--- config.mk ---
export PLATFORM = asap7
export DESIGN_NAME = llc_pipe_ctrl
export DESIGN_NICKNAME = d
export VERILOG_FILES = /design/src/rtl/llc_pipe_ctrl_pkg.sv /design/src/rtl/llc_pipe_arbiter.sv /design/src/rtl/llc_pipe_ctrl.sv
export SDC_FILE = /design/constraint.sdc
export NUM_CORES = 1
export LEC_CHECK = 0
export BUFFER_PORTS_ARGS = -buffer_cell BUFx2_ASAP7_75t_R
export CORE_MARGIN = 0.5
export CORE_UTILIZATION = 43
export CORNER = TC
export DETAILED_ROUTE_END_ITERATION = 8
export PLACE_DENSITY_LB_ADDON = 0.05
export SYNTH_ARGS = -nofsm -noshare
export SYNTH_HDL_FRONTEND = slang
export SYNTH_SLANG_ARGS = --single-unit
--- constraint.sdc ---
# times in ps, capacitances in fF
create_clock -name clk -period 815 [get_ports clk]
set_input_delay 81.5 -clock clk [delete_from_list [all_inputs] [get_ports clk]]
set_output_delay 81.5 -clock clk [all_outputs]
set_load 2 [all_outputs]
--- src/rtl/llc_pipe_ctrl_pkg.sv ---
// Shared LLC pipeline types and constants: stage entry record, default depth and field widths.
package llc_pipe_ctrl_pkg;

    localparam int LLC_PIPE_STAGES   = 4;
    localparam int LLC_SET_BITS_DFLT = 8;
    localparam int LLC_CH_BITS_DFLT  = 2;

    typedef struct packed {
        logic                         valid;
        logic [LLC_SET_BITS_DFLT-1:0] set;
        logic [LLC_CH_BITS_DFLT-1:0]  ch;
    } llc_pipe_entry_t;

    function automatic int llc_ch_bits(input int n);
        return (n > 1) ? $clog2(n) : 1;
    endfunction

endpackage

--- src/rtl/llc_pipe_arbiter.sv ---
// Fixed-priority grant (index 0 highest) over requests that are not hazarded.
module llc_pipe_arbiter #(
    parameter int NUM_CH = 4
) (
    input  logic [NUM_CH-1:0] req,
    input  logic [NUM_CH-1:0] hazard,
    input  logic              en,
    output logic [NUM_CH-1:0] grant
);

    logic [NUM_CH-1:0] elig;

    assign elig = req & ~hazard;
    // Isolate the lowest set bit so hazarded channels never shadow lower-priority ones.
    assign grant = en ? (elig & (~elig + NUM_CH'(1))) : '0;

endmodule

--- src/rtl/llc_pipe_ctrl.sv ---
// LLC request pipeline controller: set-hazard-aware channel issue into a bubble-collapsing stage pipe.
// Optional statistics counters are built when LLC_PIPE_STATS_EN is defined.
`ifndef LLC_SET_BITS
`define LLC_SET_BITS 8
`endif

module llc_pipe_ctrl
    import llc_pipe_ctrl_pkg::*;
#(
    parameter int NUM_STAGES = LLC_PIPE_STAGES,
    parameter int NUM_CH     = 4,
    parameter int SET_BITS   = `LLC_SET_BITS
) (
    input  logic                                      clk,
    input  logic                                      rst,
    input  logic [NUM_CH-1:0]                         ch_valid,
    input  logic [NUM_CH*SET_BITS-1:0]                ch_set,
    output logic [NUM_CH-1:0]                         ch_ready,
    input  logic                                      proc_done,
    input  logic                                      flush,
    output logic [NUM_STAGES-1:0]                     stage_valid,
    output logic [NUM_STAGES*SET_BITS-1:0]            stage_set,
    output logic [NUM_STAGES*llc_ch_bits(NUM_CH)-1:0] stage_ch,
    output logic                                      retire,
    output logic                                      busy
`ifdef LLC_PIPE_STATS_EN
    ,
    output logic [31:0]                               stat_issued,
    output logic [31:0]                               stat_retired,
    output logic [31:0]                               stat_hazard_cycles
`endif
);

    localparam int CH_BITS = llc_ch_bits(NUM_CH);
    localparam int LAST    = NUM_STAGES - 1;

    logic [NUM_STAGES-1:0]               stg_vld_p;
    logic [NUM_STAGES-1:0][SET_BITS-1:0] stg_set_p;
    logic [NUM_STAGES-1:0][CH_BITS-1:0]  stg_ch_p;

    logic [NUM_STAGES-1:0] slot_free;
    logic [NUM_CH-1:0]     hazard;
    logic [NUM_CH-1:0]     grant;
    logic                  gnt_any;
    logic [SET_BITS-1:0]   gnt_set;
    logic [CH_BITS-1:0]    gnt_ch;

    // A slot is free when empty or when its occupant moves on this cycle.
    always_comb begin
        slot_free       = '0;
        slot_free[LAST] = ~stg_vld_p[LAST] | proc_done;
        for (int k = LAST - 1; k >= 0; k--) begin
            slot_free[k] = ~stg_vld_p[k] | slot_free[k+1];
        end
    end

    always_comb begin
        hazard = '0;
        for (int i = 0; i < NUM_CH; i++) begin
            for (int k = 0; k < NUM_STAGES; k++) begin
                if (stg_vld_p[k] && (ch_set[i*SET_BITS +: SET_BITS] == stg_set_p[k])) begin
                    hazard[i] = 1'b1;
                end
            end
        end
    end

    llc_pipe_arbiter #(
        .NUM_CH (NUM_CH)
    ) u_arb (
        .req    (ch_valid),
        .hazard (hazard),
        .en     (slot_free[0] & ~flush & rst),
        .grant  (grant)
    );

    always_comb begin
        gnt_set = '0;
        gnt_ch  = '0;
        for (int i = 0; i < NUM_CH; i++) begin
            if (grant[i]) begin
                gnt_set = ch_set[i*SET_BITS +: SET_BITS];
                gnt_ch  = CH_BITS'(i);
            end
        end
    end

    assign gnt_any = |grant;

    always_ff @(posedge clk or negedge rst) begin
        if (!rst) begin
            stg_vld_p <= '0;
            stg_set_p <= '0;
            stg_ch_p  <= '0;
        end else begin
            // stage 0 boundary: accept the granted channel
            if (slot_free[0]) begin
                stg_vld_p[0] <= gnt_any;
                stg_set_p[0] <= gnt_set;
                stg_ch_p[0]  <= gnt_ch;
            end
            // stage k-1 -> k boundary
            for (int k = 1; k < NUM_STAGES; k++) begin
                if (slot_free[k]) begin
                    stg_vld_p[k] <= stg_vld_p[k-1];
                    stg_set_p[k] <= stg_set_p[k-1];
                    stg_ch_p[k]  <= stg_ch_p[k-1];
                end
            end
            if (flush) begin
                stg_vld_p <= '0;
            end
        end
    end

    assign ch_ready    = grant;
    assign retire      = stg_vld_p[LAST] & proc_done;
    assign busy        = |stg_vld_p;
    assign stage_valid = stg_vld_p;
    assign stage_set   = stg_set_p;
    assign stage_ch    = stg_ch_p;

`ifdef LLC_PIPE_STATS_EN
    logic [31:0] stat_issued_q;
    logic [31:0] stat_retired_q;
    logic [31:0] stat_hazard_q;

    function automatic logic [31:0] sat_inc(input logic [31:0] v, input logic inc);
        return (inc && (v != '1)) ? v + 32'd1 : v;
    endfunction

    always_ff @(posedge clk or negedge rst) begin
        if (!rst) begin
            stat_issued_q  <= '0;
            stat_retired_q <= '0;
            stat_hazard_q  <= '0;
        end else begin
            stat_issued_q  <= sat_inc(stat_issued_q, gnt_any);
            stat_retired_q <= sat_inc(stat_retired_q, retire);
            stat_hazard_q  <= sat_inc(stat_hazard_q, |(ch_valid & hazard & ~grant));
        end
    end

    assign stat_issued        = stat_issued_q;
    assign stat_retired       = stat_retired_q;
    assign stat_hazard_cycles = stat_hazard_q;
`endif

endmodule
==> metrics, run 1 <==
register area=16.7 um^2; first-pass GRT wire length=2.54 mm; register bit total from synthesis=44; Worst-Margin Slew=209 ps; unrepaired setup endpoints after global routing=no; routability cong.=0.586; Die X=roughly 13 um; remaining global-route overflow=0; top post-synthesis cells by area=DFFASRHQNx1 26%, XNOR2x2 22%, XOR2x2 6.3%, OA21x2 5.8%, OR3x1 3.8%; IO Port Bufs=89; yosys warns=1; Synth Area per Inst=about 0.14 um^2; VDD IR-drop max=between 800 and 900 uV; crit path capture type=output pin; share of layout cells above drive strength 1=about 52%; Clk Latency, worst-skew pair=about 60 ps; number of buffers created by CTS=5; # fillers=800; Slew Limit Fails=0; vias in the first global route=between 4,000 and 5,000; HP Class=in2async; Mapped Cells=450; crit-path max FO=22; Max Clk Rate=~1.6 GHz; Arr. time, crit path=533 ps; CTS clock-pin slew for the worst setup and hold paths=27 ps; FFs w/ async S/R, synth=100%; most frequent cells in the layout=89 x BUFx2, 87 x XNOR2x2, 49 x INVx1; Die Footprint=173 um^2; Via density=7.42; PwrDens=2180 mW/mm^2; area of the multi-input gates=slightly above 40 um^2; CTS Sinks=44; dpl ws=about 260 ps; WP data required=734 ps; final setup TNS=0 ps; largest net degree at the start of global routing=46; GRT Resource Usage Total=12.1%; ANT cells=0; Max Root-Sink Buffers=2; final setup margin=approximately 200 ps; layout net count=slightly below 600; CTS H-tree depth=2; vias=4,754; Initial Utilization=44.3%; post-synthesis cell type count=38; area share of the largest cell type after synthesis=26.2%; Routed WL=1.75 mm; antenna-violating nets left=0; crit share post-route=75.4%; setup bufs post-CTS=0; Max Cap Viol=0; Initial DRC Count=146; number of remaining DRC errors=0; Seq/Total Area, Yosys=26.2%; I/O pin count=90; Post-DP HPWL=1.34 mm; status=finished clean; hold buffers post-CTS=0; crit path kind=reg2out; die extent in y=between 10 and 15 um; Final setup viols=0; synthesized area=63.6 um^2; Fin. Hold Viols=0; Pre-Repair DR Iteration Count=4; post-synth top area cell=DFFASRHQNx1; minimum clock period=614 ps; Max-slew headroom=34.5%; Main synth FF type=DFFASRHQNx1; commonest non-fill, non-tap cell in the layout=BUFx2; core box area=144 um^2; TritonCTS clock tree=built; power after layout=0.000156 W; post-cts resize count=0; Cell Rows=44; Pleak=53.1 nW; Layout area overhead=12.4%; CTS root buf=BUFx4; drt wl/cell=2.73 um; Worst setup SP type=register; Clock Skew=3.61 ps
-- final cells by class --
cell class,count,area share (%)
Timing Repair Buffer,89,9.07
Sequential cell,44,23.3
Inverter,49,3.00
Tie cell,44,2.69
Clock buffer,6,0.958
Tap cell,88,3.59
Multi-Input combinational cell,319,57.2
Clock inverter,2,0.244
-- worst max-delay path, stage by stage, from the launching register on --
cell and delay (ps):
DFFASRHQNx1 86, OR3x1 84, OR3x1 76, AND3x1 86, AND4x1 50, AND3x2 47, BUFx2 30
-- cell families after synthesis --
| logic type | Yosys count | synth area share [%] |
|---|---|---|
| other | 1 | 0.0687 |
| buffers and inverters | 86 | 9.46 |
| AND/OR/NAND/NOR | 124 | 18.9 |
| flip-flops | 44 | 26.2 |
| AO/OA/AOI/OAI | 69 | 13.3 |
| XOR/XNOR | 126 | 32.1 |
-- per-layer routing --
metal	wire (um)	global-route usage (%)	vias to the layer above	part of all wire [%]
M7	0	0	-	0
M6	0	0	0	0
M5	56	3.11	0	3.2
M4	155	2.19	74	8.9
M3	832	24.0	371	48
M2	706	29.6	2663	40
M1	-	-	1646	-
-- state kept, by name, indices dropped and copies added (netlist names) --
register	cells
stage_set	32
stage_ch	8
stage_valid	4
-- path summary, 6_finish.rpt --
kind	slack, ps	from	depth (start not counted)	endpoint
min	58	rst	1	stage_ch[0]$_DFFE_PN0P_
min reg2reg	71	stage_ch[7]$_DFFE_PN0P_	2	stage_ch[7]$_DFFE_PN0P_
max	201	stage_valid[3]$_DFFE_PN0P_	6	ch_ready[3]
min in group clk	58	ch_set[19]	2	stage_set[3]$_DFFE_PN0P_
max reg2reg	316	stage_valid[3]$_DFFE_PN0P_	6	stage_set[6]$_DFFE_PN0P_
max in group asynchronous	713	rst	1	stage_valid[2]$_DFFE_PN0P_
-- through the flow --
stage,instances,instance area [um^2],hold WS [ps],util (%)
after floorplan,493,65.5,60.3,-
after global placement,633,70.7,70.8,49.2
after detailed placement,633,70.7,70.7,49.2
after CTS,641,71.6,57.2,49.8
after global routing,641,71.6,56.4,49.8
final,641,71.6,58.0,49.8
-- where the power goes --
part / total (W) / switching, W / leakage (nW) / internal [W]
Sequential: 0.0000530 / 0.00000892 / 6.58 / 0.0000440
Combinational: 0.0000642 / 0.0000274 / 45.5 / 0.0000367
Clock: 0.0000392 / 0.0000226 / 1.04 / 0.0000166
Total: 0.000156 / 0.0000589 / 53.1 / 0.0000973
-- cell usage after synthesis, types with 8 or more instances --
cell and number:
BUFx3 8, BUFx6f 8, DFFASRHQNx1 44, NOR2x1 9, BUFx2 10, AND4x1 13, OR4x1 19, XNOR2x1 14
NAND2x1 18, XNOR2x2 87, OR3x1 28, INVx1 49, AO32x1 8, OA21x2 36, OR2x2 11, BUFx4f 11
XOR2x2 25
(Power assumes the default switching activity.)
==> run 2, diff against run 1 <==
==> constraint.sdc (replaced) <==
# times in ps, capacitances in fF
create_clock -name clk -period 630 [get_ports clk]
set_input_delay 63 -clock clk [delete_from_list [all_inputs] [get_ports clk]]
set_output_delay 63 -clock clk [all_outputs]
set_load 2 [all_outputs]
==> run 2 against run 1 <==
Effect of this change: non-clock buffer count up 3; sequential share of layout area fell by 0.057 points; sequential power grew 28%; worst hold slack got worse by 19 ps; via count down 0.40%; die area unchanged.
==> metrics, run 2 (synthesis gave the netlist of run 1 again) <==
Max Cap Viol=0; unrepaired setup endpoints after global routing=no; Fin. Hold Viols=0; VDD IR-drop max=between 1000 and 1500 uV; Max Clk Rate=1.83 GHz; number of remaining DRC errors=0; minimum clock period=545 ps; number of buffers created by CTS=5; CP dominant cell by count=OR3x1; TritonCTS clock tree=built; Max Root-Sink Buffers=2; HP Class=in2async; hold buffers post-CTS=0; Initial Utilization=~44%; core box area=~140 um^2; Initial DRC Count=152; Pleak=53.4 nW; GRT Resource Usage Total=12.2%; Die Footprint=approximately 170 um^2; sw frac=38.2%; Worst Reg-to-Reg Cells=7; status=finished clean; Arr. time, crit path=482 ps; vias=4,735; Via density=between 7 and 8; CP peak stage delay=between 80 and 90 ps; CTS root buf=BUFx4; Final setup viols=0; largest net degree at the start of global routing=45; dpl ws=155 ps; post-cts resize count=0; Cell Rows=44; CTS Sinks=44; IO Port Bufs=89; share of layout cells above drive strength 1=52.3%; I/O pin count=90; Slowest-stage cell, CP=AND3x1; Worst-Margin Slew=between 150 and 200 ps; first-pass GRT wire length=2.54 mm; Buf/Inv on CP=2; DR WL M3=847 um; routability cong.=0.573; cells along the critical path=OR3x1 -> BUFx3 -> OR3x1 -> AND3x1 -> AND4x1 -> AND3x2 -> BUFx2; Routed WL=1.74 mm; final setup margin=84.8 ps; die extent in y=13.2 um; Pre-Repair DR Iteration Count=4; remaining global-route overflow=0; crit-path max FO=22; CTS clock-pin slew for the worst setup and hold paths=27 ps; M2 wire length=just over 700 um; Seq pwr share=34.2%; Layout area overhead=12.7%; Top Metal Used=M5; WP data required=567 ps; CTS H-tree depth=2; ANT cells=0; crit path kind=reg2out; final setup TNS=0 ps; M4 WL post-DR=138 um; max reg flops=32; vias in the first global route=4,305; crit share post-route=86.5%; Pint=0.000122 W; most frequent cells in the layout=90 x BUFx2, 87 x XNOR2x2, 49 x INVx1; Clock Skew=3.62 ps; Worst setup SP type=register; Max-slew headroom=42.1%; antenna-violating nets left=0; clock power share=23.6%; cell depth of the worst setup path=7; Clk Latency, worst-skew pair=between 50 and 60 ps; commonest non-fill, non-tap cell in the layout=BUFx2; setup bufs post-CTS=0; PwrDens=2770 mW/mm^2; switching pwr=0.0000758 W; layout net count=595; crit-path leading delay family=simple AND/OR/NAND/NOR gates; crit path capture type=output pin; Post-DP HPWL=1.35 mm; Slew Limit Fails=0; Die X=13.2 um; drt wl/cell=around 2.7 um; combinational share of power=42.2%
-- run 2: cell types whose count changed in the layout (fill, tap and decap cells not counted) --
cell	before	now
BUFx2	89	90
INVx3	1	0
BUFx8	1	0
INVx4	0	1
BUFx3	0	3
-- run 2: worst reg2reg max path: stages (launching register included) --
cell and delay [ps]:
DFFASRHQNx1 84, OR3x1 25, BUFx3 37, OR3x1 66, AND3x1 86, AND4x1 52, AND3x2 46, AO221x2 38
-- run 2: worst paths after layout --
| path | to | from | slack, ps |
|---|---|---|---|
| max in group asynchronous | stage_set[20]$_DFFE_PN0P_ | rst | 553 |
| min in group clk | stage_set[3]$_DFFE_PN0P_ | ch_set[19] | 39 |
| worst min register to register | stage_ch[7]$_DFFE_PN0P_ | stage_ch[7]$_DFFE_PN0P_ | 70 |
| worst min-delay path | stage_ch[1]$_DFFE_PN0P_ | rst | 39 |
| worst max register to register | stage_set[6]$_DFFE_PN0P_ | stage_valid[3]$_DFFE_PN0P_ | 181 |
| worst max-delay path | ch_ready[3] | stage_valid[3]$_DFFE_PN0P_ | 85 |
-- run 2: layer usage --
| layer | track usage, % | vias to the layer above |
|---|---|---|
| M7 | 0 | - |
| M6 | 0 | 0 |
| M5 | 2.69 | 0 |
| M4 | 2.50 | 57 |
| M3 | 24.2 | 327 |
| M2 | 29.7 | 2698 |
| M1 | - | 1653 |
-- run 2: through the flow --
stage	cell area, um^2	std cells	power [W]	util (%)	hold slack (ps)
2_1_floorplan	65.5	493	0.000134	-	41.8
4_1_cts	71.7	644	0.000199	49.9	38.9
5_1_grt	71.7	644	0.000205	49.9	37.6
3_3_place_gp	71.0	636	0.000153	49.4	70.7
6_report	71.7	644	0.000198	49.9	38.7
3_5_place_dp	71.0	636	0.000153	49.4	71.0
-- run 2: layout make-up --
cell class	count	area, um^2
tie	44	1.92
multi-input combinational	319	40.9
clock inverter	2	0.190
inverter	49	2.14
timing repair buffer	92	6.75
clock buffer	6	0.583
sequential	44	16.7
fill	835	72.0
tap	88	2.57
-- run 2: power groups by stage --
| stage | Sequential, W | Combinational [W] | Clock, W |
|---|---|---|---|
| floorplan | 0.0000632 | 0.0000710 | 0 |
| global placement | 0.0000694 | 0.0000831 | 0 |
| detailed placement | 0.0000694 | 0.0000833 | 0 |
| CTS | 0.0000677 | 0.0000836 | 0.0000475 |
| global route | 0.0000683 | 0.0000869 | 0.0000499 |
| finish | 0.0000678 | 0.0000838 | 0.0000468 |
